===== config.mk =====
export PLATFORM = ihp-sg13g2
export DESIGN_NAME = receiver
export DESIGN_NICKNAME = d
export VERILOG_FILES = /design/src/rtl/uart_pkg.sv /design/src/rtl/uart_sync2.sv /design/src/rtl/receiver.sv
export SDC_FILE = /design/constraint.sdc
export NUM_CORES = 1
export LEC_CHECK = 0
export BUFFER_PORTS_ARGS = -buffer_cell sg13g2_buf_4
export CAP_MARGIN = 10
export CORE_ASPECT_RATIO = 0.8
export CORE_MARGIN = 24
export CORE_UTILIZATION = 23
export DETAILED_ROUTE_END_ITERATION = 12
export GPL_TIMING_DRIVEN = 0
export PLACE_DENSITY = 0.45
export SYNTH_ARGS = -nofsm -noshare
export SYNTH_HDL_FRONTEND = slang
export SYNTH_SLANG_ARGS = --single-unit

===== constraint.sdc =====
create_clock -name clk -period 1.7 [get_ports clk]
set_clock_uncertainty 0.05 [all_clocks]
set_input_delay 0 -clock clk [delete_from_list [all_inputs] [get_ports clk]]
set_output_delay 0 -clock clk [all_outputs]
set_load 0.1 [all_outputs]

===== src/rtl/uart_pkg.sv =====
// Shared UART definitions: receiver state encoding, frame geometry and
// bit-timing helpers derived from the half-bit period.
package uart_pkg;

  localparam int unsigned RX_DATA_BITS = 8;

  typedef enum logic [2:0] {
    S_IDLE  = 3'd0,
    S_START = 3'd1,
    S_DATA  = 3'd2,
    S_STOP  = 3'd3,
    S_BREAK = 3'd4
  } rx_state_t;

  // Counter value at the middle of the start bit (counted from its falling edge).
  function automatic logic [31:0] half_bit_end(input int unsigned cphb);
    return 32'(cphb) - 32'd1;
  endfunction

  // Counter value one full bit period after the previous sample point.
  function automatic logic [31:0] full_bit_end(input int unsigned cphb);
    return (32'(cphb) << 1) - 32'd1;
  endfunction

  function automatic logic maj3(input logic a, input logic b, input logic c);
    return (a & b) | (a & c) | (b & c);
  endfunction

endpackage


===== src/rtl/uart_sync2.sv =====
// Two-flop synchronizer for an asynchronous level input; both flops reset
// to RST_VAL so an idle-high line does not look active out of reset.
module uart_sync2 #(
  parameter logic RST_VAL = 1'b1
) (
  input  logic clk,
  input  logic rstn,
  input  logic d,
  output logic q
);

  logic meta_r;
  logic q_r;

  // metastability filter chain
  always_ff @(posedge clk) begin
    if (!rstn) begin
      meta_r <= RST_VAL;
      q_r    <= RST_VAL;
    end else begin
      meta_r <= d;
      q_r    <= meta_r;
    end
  end

  assign q = q_r;

endmodule


===== src/rtl/receiver.sv =====
// UART 8N1 receive path with valid/ready byte output, framing-error and
// overrun pulses. Optional build macro: RX_MAJORITY_VOTE_EN (2-of-3 sampling).
module receiver
  import uart_pkg::*;
#(
  parameter int unsigned CLK_PER_HALF_BIT = 434
) (
  input  logic       clk,
  input  logic       rstn,
  input  logic       UART_RX,
  output logic [7:0] data_recv,
  output logic       valid_recv,
  input  logic       ready_recv,
  output logic       ferr,
  output logic       overrun
);

  localparam logic [2:0] LAST_IDX = 3'(RX_DATA_BITS - 1);

  logic        rx_s;
  logic        bit_s;
  rx_state_t   state_r;
  rx_state_t   state_nxt_s;
  logic [31:0] cnt_r;
  logic [31:0] cnt_nxt_s;
  logic [2:0]  idx_r;
  logic [7:0]  shreg_r;
  logic [7:0]  data_r;
  logic        valid_r;
  logic        ferr_r;
  logic        overrun_r;
  logic        half_hit_s;
  logic        full_hit_s;
  logic        shift_en_s;
  logic        deliver_s;
  logic        ferr_set_s;

  uart_sync2 #(.RST_VAL(1'b1)) u_sync (
    .clk  (clk),
    .rstn (rstn),
    .d    (UART_RX),
    .q    (rx_s)
  );

`ifdef RX_MAJORITY_VOTE_EN
  // Decision lands one cycle late; the next bit counter starts at 1 to keep spacing.
  localparam logic [31:0] VOTE_OFS = 32'd1;
  logic [1:0] hist_r;

  // two previous synchronized samples for the 2-of-3 vote
  always_ff @(posedge clk) begin
    if (!rstn) begin
      hist_r <= 2'b11;
    end else begin
      hist_r <= {hist_r[0], rx_s};
    end
  end

  assign bit_s = maj3(hist_r[1], hist_r[0], rx_s);
`else
  localparam logic [31:0] VOTE_OFS = 32'd0;
  assign bit_s = rx_s;
`endif

  localparam logic [31:0] HALF_DEC = half_bit_end(CLK_PER_HALF_BIT) + VOTE_OFS;
  localparam logic [31:0] FULL_DEC = full_bit_end(CLK_PER_HALF_BIT) + VOTE_OFS;

  assign half_hit_s = (cnt_r == HALF_DEC);
  assign full_hit_s = (cnt_r == FULL_DEC);

  // state register
  always_ff @(posedge clk) begin
    if (!rstn) begin
      state_r <= S_IDLE;
    end else begin
      state_r <= state_nxt_s;
    end
  end

  // next-state decode
  always_comb begin
    state_nxt_s = state_r;
    case (state_r)
      S_IDLE: begin
        if (!rx_s) state_nxt_s = S_START;
        else       state_nxt_s = S_IDLE;
      end
      S_START: begin
        if (half_hit_s) state_nxt_s = bit_s ? S_IDLE : S_DATA;
        else            state_nxt_s = S_START;
      end
      S_DATA: begin
        if (full_hit_s && (idx_r == LAST_IDX)) state_nxt_s = S_STOP;
        else                                   state_nxt_s = S_DATA;
      end
      S_STOP: begin
        if (full_hit_s) state_nxt_s = bit_s ? S_IDLE : S_BREAK;
        else            state_nxt_s = S_STOP;
      end
      S_BREAK: begin
        if (rx_s) state_nxt_s = S_IDLE;
        else      state_nxt_s = S_BREAK;
      end
      default: state_nxt_s = S_IDLE;
    endcase
  end

  // per-state actions: counter reload, shift, delivery and error strobes
  always_comb begin
    cnt_nxt_s  = cnt_r + 32'd1;
    shift_en_s = 1'b0;
    deliver_s  = 1'b0;
    ferr_set_s = 1'b0;
    case (state_r)
      S_IDLE:  cnt_nxt_s = 32'd0;
      S_START: begin
        if (half_hit_s) cnt_nxt_s = bit_s ? 32'd0 : VOTE_OFS;
        else            cnt_nxt_s = cnt_r + 32'd1;
      end
      S_DATA: begin
        if (full_hit_s) begin
          shift_en_s = 1'b1;
          cnt_nxt_s  = VOTE_OFS;
        end else begin
          cnt_nxt_s  = cnt_r + 32'd1;
        end
      end
      S_STOP: begin
        if (full_hit_s) begin
          cnt_nxt_s  = 32'd0;
          deliver_s  = bit_s;
          ferr_set_s = ~bit_s;
        end else begin
          cnt_nxt_s  = cnt_r + 32'd1;
        end
      end
      S_BREAK: cnt_nxt_s = 32'd0;
      default: cnt_nxt_s = 32'd0;
    endcase
  end

  // datapath: bit counter, shift register and the output holding register
  always_ff @(posedge clk) begin
    if (!rstn) begin
      cnt_r     <= 32'd0;
      idx_r     <= 3'd0;
      shreg_r   <= 8'd0;
      data_r    <= 8'd0;
      valid_r   <= 1'b0;
      ferr_r    <= 1'b0;
      overrun_r <= 1'b0;
    end else begin
      cnt_r     <= cnt_nxt_s;
      ferr_r    <= ferr_set_s;
      overrun_r <= deliver_s && valid_r && !ready_recv;
      if (state_r == S_START) begin
        idx_r <= 3'd0;
      end else if (shift_en_s) begin
        idx_r <= idx_r + 3'd1;
      end
      if (shift_en_s) begin
        shreg_r <= {bit_s, shreg_r[7:1]};
      end
      // a consumer taking the old byte in the delivery cycle frees the slot
      if (deliver_s && (!valid_r || ready_recv)) begin
        data_r  <= shreg_r;
        valid_r <= 1'b1;
      end else if (valid_r && ready_recv) begin
        valid_r <= 1'b0;
      end
    end
  end

  assign data_recv  = data_r;
  assign valid_recv = valid_r;
  assign ferr       = ferr_r;
  assign overrun    = overrun_r;

endmodule

* Yosys cells after proc, flatten, opt, wreduce, memory -nomap -nowiden *
Cells that the tools add are included.

word-level totals
  bits in latches = 0
  bits in read-only memories = 0
  flip-flop bits (word level) = 59
  memories kept = 0
  bits of input ports = 4
  RAM bits = 0
  word-level logic and storage cells = 50

cells by class
  shifts and indexed selects = 0
  $lt $le $gt $ge = 0
  divide/modulo/power cells = 0
  bitwise operators = 2
  multiplexer cells = 16
  equality and inequality tests = 7
  reductions and logical operators = 13
  multiply operators = 0
  add/subtract/negate cells = 2

operator list
  operator                                                                 number
  32-bit two-way mux                                                       2
  32-bit one-hot mux with 2 select lines                                   1
  32-bit by 1-bit adder with 32-bit output, second input constant          1
  32-bit by 10-bit equality test with 1-bit output, second input constant  1
  32-bit by 9-bit equality test with 1-bit output, second input constant   1
  3-bit one-hot mux with 5 select lines                                    1
  1-bit two-way mux                                                        8
  3-bit by 2-bit equality test with 1-bit output, second input constant    2
  3-bit equality test, second input constant                               2
  3-bit two-way mux                                                        2
  1-bit logical AND                                                        5
  2-bit two-way mux                                                        2
  2-bit OR reduction                                                       2
  3-bit by 1-bit adder with 3-bit output, second input constant            1
  3-bit by 1-bit equality test with 1-bit output, second input constant    1
  3-bit logical NOT                                                        1
  3-bit AND reduction                                                      1
  1-bit logical NOT                                                        2
  1-bit NOT                                                                2
  2-bit nonzero test                                                       1
  1-bit logical OR                                                         1

* Logic depth before layout (Yosys ltp) *
Gate-level depths: netlist of the first run.

  word-level depth = 5
  depth in mapped cells = 7
  gate-level depth less buffers = 5

* Hierarchy *
Synthesis of the first run repeated with hierarchy kept, for this count alone.

second synthesis, totals
  cell total of the unflattened synthesis = 293
  area, all modules = 5386.9 µm²

modules (own cells, without submodules)
  module      times used  sequential area each (µm²)  cells each  area each (µm²)
  receiver    1           2792.4                      288         5263.5
  uart_sync2  1           98.0                        5           123.4

* Least setup slack after synthesis of the first run *
OpenSTA, ideal clock, no wires.

  path kind = register to register
  start point = register cnt_r[14]
  end point = register idx_r[0]
  stages on the path, launching flop included = 7
  data required time = 1.528 ns
  arrival time = 1.146 ns
  setup slack = 0.382 ns
  cells stage by stage = dfrbpq_1 > or4_1 > nor3_1 > and3_1 > and4_1 > buf_8 > mux2_1

on the way
  longest elaborated chain between the ends = 3

ends and longest elaborated chain
  what                                              RTL line         text
  from (decl)                                       receiver.sv:24   logic [31:0] cnt_r;
  from (signal assigned)                            receiver.sv:153  cnt_r <= cnt_nxt_s;
  32-bit by 10-bit equality test with 1-bit output  receiver.sv:69   assign full_hit_s = (cnt_r == FULL_DEC);
  1-bit two-way mux                                 receiver.sv:121  if (full_hit_s) begin
  1-bit two-way mux                                 receiver.sv:114  case (state_r)
  to (signal assigned)                              receiver.sv:159  idx_r <= idx_r + 3'd1;
  to (decl)                                         receiver.sv:26   logic [2:0] idx_r;

No other way between the ends.
A chain may end at the register's enable or synchronous reset.

* Final worst setup path of the first run *
  start point = register cnt_r[10]
  end point = register shreg_r[2]

on the way
  longest elaborated chain between the ends = 3

ends and longest elaborated chain
  what                                              RTL line         text
  32-bit by 10-bit equality test with 1-bit output  receiver.sv:69
  1-bit two-way mux                                 receiver.sv:121
  1-bit two-way mux                                 receiver.sv:114
  to (signal assigned)                              receiver.sv:162  shreg_r <= {bit_s, shreg_r[7:1]};
  to (decl)                                         receiver.sv:27   logic [7:0] shreg_r;

No other way between the ends.

==> run_results.csv, run 1 <==
group,metric,value,unit
worst_setup_path,rrSetupSlack,90,ps
job,cap_violations,0,
route,via_count,2162,
worst_setup_path,critPathCaptureType,"register",
finish,fin_util,30.73,%
cts,clock-root-buffer,"buf_8",
cts,clkSinkCount,59,
power,p_seq_share,48.6,%
floorplanning,num_tap_cells,0,
timing,max-slew-margin-rel,83.53,%
timing,hold_violations,0,
power,ir_drop,7.876,mV
route,drc,0,
power,intPower,3.307,mW
cts,insertion_delay,290,ps
route,dr.pass1.iters,4,
timing,drv_fanout,1,
worst_setup_path,worst_setup_path_start_kind,"register",
synth,synth_area,5380,um^2
grt,first_global_vias,2388,
floorplanning,start_util,23.80,%
floorplanning,rows,35,
floorplanning,die_area,40470,um^2
hold_path,holdPathStages,4,
synth,avgSynthCellArea,18.42,um^2
timing,finalSetupViolCount,0,
placed_design,dp_hpwl,6.628,mm
grt,globalRouteTotalUtil,3.188,%
timing,rsz0062_at_grt,"no",
cts,cts_tree,"built",
timing,final_max_slew_viol_count,0,
finish,nets,404,
worst_setup_path,path_class,"reg -> reg",
placed_design,port_buffers,13,
timing,min_period_over_period,94.77,%
worst_setup_path,path_max_fanout,8,
synth,ys_ff_latch,59,
outcome,status,"finished, violations left",
floorplanning,num_io_pins,15,
timing,min_period,1611,ps
timing,worst_pin_slew,412.9,ps
placed_design,dpl.cell_count,372,
power,power_density,557.5,nW/um^2
floorplanning,die_y,184.8,um
cts,cts_made_buffers,17,
synth,synth.distinct_cells,31,
power,combPwrFrac,1.3,%
route,metal4_length,65,um
power,swShare,14.59,%
power,leakage,1012,nW
grt,grt_remaining_overflow,0,
hold_path,hold_class,"in -> reg",
timing,tns,0,ps
grt,grt_pass1_wl,14.62,mm
worst_setup_path,worst-r2r-cell-count,7,
finish,drive_gt1_share,11.91,%
grt,antenna_found_initial,0,
power,clkPwrFrac,50.1,%
outcome,violations,"fanout limit",
synth,yosysSeqAreaShare,53.73,%
synth,ys_warn_count,1,
route,postRouteAntennaNets,0,
worst_setup_path,cp.required,1820,ps
synth,synth_cells,292,
floorplanning,coreArea,22610,um^2
timing,max_freq,0.6207,GHz
finish,stdcell_count,403,
cts,htreeDepth,4,
cts,clk_path_buf_depth,2,
finish,n_antenna_cell,0,
cts,path_clk_slew,30,ps
placed_design,place_congestion,0.4614,
finish,area_growth,29.14,%
route,wl_metal3,4.360,mm
route,wirelength_metal2,4.412,mm
route,drt_iter0_markers,55,
power,switchingPower,0.5649,mW
route,vias_per_cell,5.365,
route,detail_route.wl_per_cell,21.93,um
floorplanning,die_x,219.0,um
grt,grt_max_degree,17,
route,wirelength,8.838,mm
worst_setup_path,cp.arrival,1730,ps
==> cell families (layout without fill, tap and decap cells) <==
group | Yosys count | count (layout) | share of synthesized area, %
AO/OA/AOI/OAI | 21 | 21 | 3.607
XOR/XNOR | 28 | 28 | 7.555
buffers and inverters | 21 | 74 | 3.204
flip-flops | 59 | 59 | 53.73
multiplexers | 18 | 18 | 6.071
other | 1 | 59 | 0.1349
AND/OR/NAND/NOR | 144 | 144 | 25.70
==> per-stage QoR <==
step / setup slack (ps) / hold slack, ps / power [mW] / cell area, um^2
2_1_floorplan: 382.4 / 46.75 / 1.931 / 5801
3_3_place_gp: 62.87 / 121.2 / 1.943 / 5989
3_5_place_dp: -61.56 / 128.7 / 1.945 / 6055
4_1_cts: 47.17 / 29.39 / 3.916 / 6873
5_1_grt: 7.391 / 54.72 / 3.990 / 6947
6_report: 88.89 / 32.42 / 3.873 / 6947
==> metal layers <==
layer | share of wire, % | track usage (%)
Metal5 | 0 | 0
Metal4 | 0.74 | 0
Metal3 | 49 | 5.808
Metal2 | 50 | 7.056
==> critical path, cell delays in order, from the launching register on <==
cell	delay [ps]
dfrbpq_1	210
or4_1	230
nor4_2	170
and3_1	230
and4_1	190
buf_8	80
buf_2	140
mux2_1	180
==> path summary, 6_finish.rpt <==
kind | from | endpoint
worst min-delay path | rstn | state_r[0]
worst max register to register | cnt_r[10] | shreg_r[2]
worst min register to register | u_sync.meta_r | u_sync.q
worst max-delay path | cnt_r[10] | shreg_r[2]
==> cell usage after synthesis (all sizes together) <==
cell	instances	area, um^2
dfrbpq	59	2890
nor2	34	246.8
and2	21	190.5
xor2	21	304.8
nand4	19	206.8
mux2	18	326.6
nand3	14	127.0
nand2	13	94.35
nor3	13	132.5
buf	12	123.4
o21ai	12	108.9
inv	9	48.99
a21oi	7	63.50
nor4	7	108.9
xnor2	7	101.6
and3	5	63.50
nand2b	4	36.29
or3	4	50.80
nor2b	3	30.84
or4	3	43.55
a22oi	2	21.70
and4	2	29.03
nand3b	1	12.70
or2	1	9.072
tiehi	1	7.258
==> power groups by stage <==
stage	combinational, mW	sequential [mW]	clock, mW
3_3_place_gp	0.0445	1.90	0
2_1_floorplan	0.0332	1.90	0
5_1_grt	0.0599	1.88	2.05
6_report	0.0503	1.88	1.94
3_5_place_dp	0.0469	1.90	0
4_1_cts	0.0500	1.88	1.98
==> layout by cell type (no fill, tap or decap), drive strengths merged, types with 5 or more instances in the layout <==
cell,instances
nor4,7
xnor2,7
nand3,14
o21ai,12
and3,5
mux2,18
and2,21
buf,58
nor2,34
nand2,13
inv,14
xor2,21
nor3,13
tiehi,59
nand4,19
a21oi,7
dfrbpq,59
==> final cells by class <==
class                      instances  area, um^2
fill                            1512       15660
sequential                        59        2890
multi-input combinational        211        2317
clock buffer                      17       749.3
tie                               59       428.2
timing repair buffer              31       362.9
buffer                            12       123.4
inverter                           9       48.99
clock inverter                     5       27.22
==> sequential cells by signal, summed over array words and instances (netlist names) <==
signal,cells
u_sync.q,1
ferr,1
shreg_r,8
idx_r,3
state_r,3
overrun,1
u_sync.meta_r,1
data_recv,8
valid_recv,1
cnt_r,32
==> repair_timing <==
action,in CTS,in global routing
gates resized for setup,2,0
hold endpoints to repair,3,0
pin swaps,0,4
hold buffers,2,0
setup endpoints to repair,8,15
setup buffers,0,7
Note: power is estimated with default switching activity, not from simulation.
==> run 2, diff against run 1 <==
--- a/config.mk
+++ b/config.mk
@@ -12,7 +12,7 @@
 export CORE_UTILIZATION = 23
 export DETAILED_ROUTE_END_ITERATION = 12
 export GPL_TIMING_DRIVEN = 0
-export PLACE_DENSITY = 0.45
+export PLACE_DENSITY = 0.43
 export SYNTH_ARGS = -nofsm -noshare
 export SYNTH_HDL_FRONTEND = slang
 export SYNTH_SLANG_ARGS = --single-unit
==> run 2 against run 1 <==
  * The run still ends with fanout limit unresolved
  * Combinational power barely moved
  * Global-route usage about the same
  * Clock power about the same
  * First-iteration DRC count down 24%
  * Final cell count fell by 0.74%
  * Largest power group unchanged
  * Highest routed layer is now Metal5
==> run_results.csv, run 2 (synthesized netlist as in run 1, its figures left out) <==
group,metric,value,unit
timing,hold_violations,0,
finish,n_antenna_cell,0,
power,leakage,1014,nW
route,postRouteAntennaNets,0,
hold_path,hold_class,"in -> reg",
hold_path,holdPathStages,4,
placed_design,post-place-ws,-113.1,ps
timing,rsz0062_at_grt,"no",
power,power,3.886,mW
floorplanning,die_area,40470,um^2
timing,tns,0,ps
worst_setup_path,path_class,"reg -> reg",
grt,grt_remaining_overflow,0,
job,cap_violations,0,
cts,path_clk_slew,30,ps
finish,stdcell_count,400,
finish,largest_register_ff_count,32,
route,via_count,2167,
route,drt_iter0_markers,42,
power,p_seq_share,48.4,%
power,swShare,14.84,%
finish,final_area,6918,um^2
grt,globalRouteTotalUtil,3.169,%
floorplanning,die_x,219.0,um
placed_design,placed_area,6055,um^2
route,dr.pass1.iters,4,
cts,clkSinkCount,59,
timing,finalSetupViolCount,0,
power,ir_drop,15.34,mV
timing,worst_pin_slew,424.9,ps
timing,drv_fanout,1,
power,switchingPower,0.5765,mW
route,vias_per_cell,5.418,
floorplanning,coreArea,22610,um^2
finish,drive_gt1_share,12.00,%
finish,fin_util,30.60,%
finish,nFillCells,1502,
worst_setup_path,worstPathCellList,"or4_1, nor4_2, and3_2, and4_1, buf_8, buf_2, mux2_1",
power,combPwrFrac,1.3,%
timing,max-slew-margin-rel,83.05,%
finish,nets,401,
timing,final_max_slew_viol_count,0,
worst_setup_path,cpMaxStageDelayCell,"or4_1",
timing,min_period,1596,ps
outcome,violations,"fanout limit",
power,intPower,3.308,mW
timing,setup_ws,104.2,ps
worst_setup_path,path_max_fanout,8,
finish,area_growth,28.60,%
power,clkPwrFrac,50.3,%
finish,regMostFlops,"cnt_r",
timing,min_period_over_period,93.87,%
grt,grt_pass1_wl,14.32,mm
floorplanning,num_tap_cells,0,
cts,htreeDepth,4,
outcome,status,"finished, violations left",
cts,cts_tree,"built",
route,drc,0,
route,detail_route.wl_per_cell,21.97,um
placed_design,dp_hpwl,6.577,mm
cts,insertion_delay,290,ps
worst_setup_path,critPathCaptureType,"register",
worst_setup_path,cp.required,1820,ps
placed_design,port_buffers,13,
timing,whs,25.39,ps
worst_setup_path,worst-r2r-cell-count,7,
worst_setup_path,cp.arrival,1720,ps
floorplanning,num_io_pins,15,
worst_setup_path,worst_setup_path_start_kind,"register",
grt,antenna_found_initial,0,
floorplanning,die_y,184.8,um
timing,max_freq,0.6266,GHz
floorplanning,start_util,23.80,%
placed_design,dpl.cell_count,372,
cts,clock-root-buffer,"buf_8",
route,wirelength,8.788,mm
cts,clk_path_buf_depth,2,
placed_design,place_congestion,0.4648,
power,power_density,561.6,nW/um^2
worst_setup_path,slowest_delay,240,ps
grt,grt_max_degree,17,
grt,first_global_vias,2334,
cts,cts_made_buffers,17,
finish,final_cell_mix,"dfrbpq_1 (59), tiehi (59), nor2_1 (34)",
floorplanning,rows,35,
-- run 2: changes by cell type in the layout (fill, tap and decap cells not counted) --
cell,delta
and3_2,+1
buf_1,-2
buf_4,-1
and3_1,-1
-- run 2: power groups by stage --
stage	clock (mW)	combinational [mW]	sequential, mW
finish	1.95	0.0505	1.88
global placement	0	0.0449	1.90
floorplan	0	0.0332	1.90
detailed placement	0	0.0471	1.90
CTS	2.00	0.0502	1.88
global route	2.06	0.0599	1.88
-- run 2: timing repair --
| item | 4_1_cts | 5_1_grt |
|---|---|---|
| endpoints found under the hold margin | 3 | 0 |
| setup buffers | 0 | 4 |
| gates resized for setup | 2 | 1 |
| setup endpoints to repair | 8 | 18 |
| pin swaps | 0 | 3 |
| hold buffers | 2 | 0 |
-- run 2: path summary, 6_finish.rpt --
check / from / endpoint / slack (ps)
setup / recovery: cnt_r[10] / shreg_r[1] / 100
setup reg to reg: cnt_r[10] / shreg_r[1] / 100
hold reg to reg: u_sync.meta_r / u_sync.q / 220
hold / removal: rstn / state_r[0] / 30
-- run 2: critical path, delay by kind of cell (launching register included) --
kind	cells	cell delay (ps)
buffers and inverters	2	220
DFF	1	210
muxes	1	180
and+or+nand+nor	4	810
-- run 2: cell type report --
type | count | area (um^2) | area share, %
inverter | 9 | 48.99 | 0.7081
clock buffer | 17 | 749.3 | 10.83
buffer | 12 | 123.4 | 1.783
timing repair buffer | 28 | 333.9 | 4.826
tie | 59 | 428.2 | 6.189
multi-input combinational | 211 | 2317 | 33.49
sequential | 59 | 2890 | 41.78
clock inverter | 5 | 27.22 | 0.3934
-- run 2: layer usage --
metal | vias up | wire length (um) | GRT usage (%) | share of wire (%)
Metal1 | 1214 | - | - | -
Metal5 | - | 46 | 0 | 0.52
Metal2 | 931 | 4272 | 6.869 | 49
Metal4 | 6 | 36 | 0 | 0.41
Metal3 | 16 | 4432 | 5.884 | 50
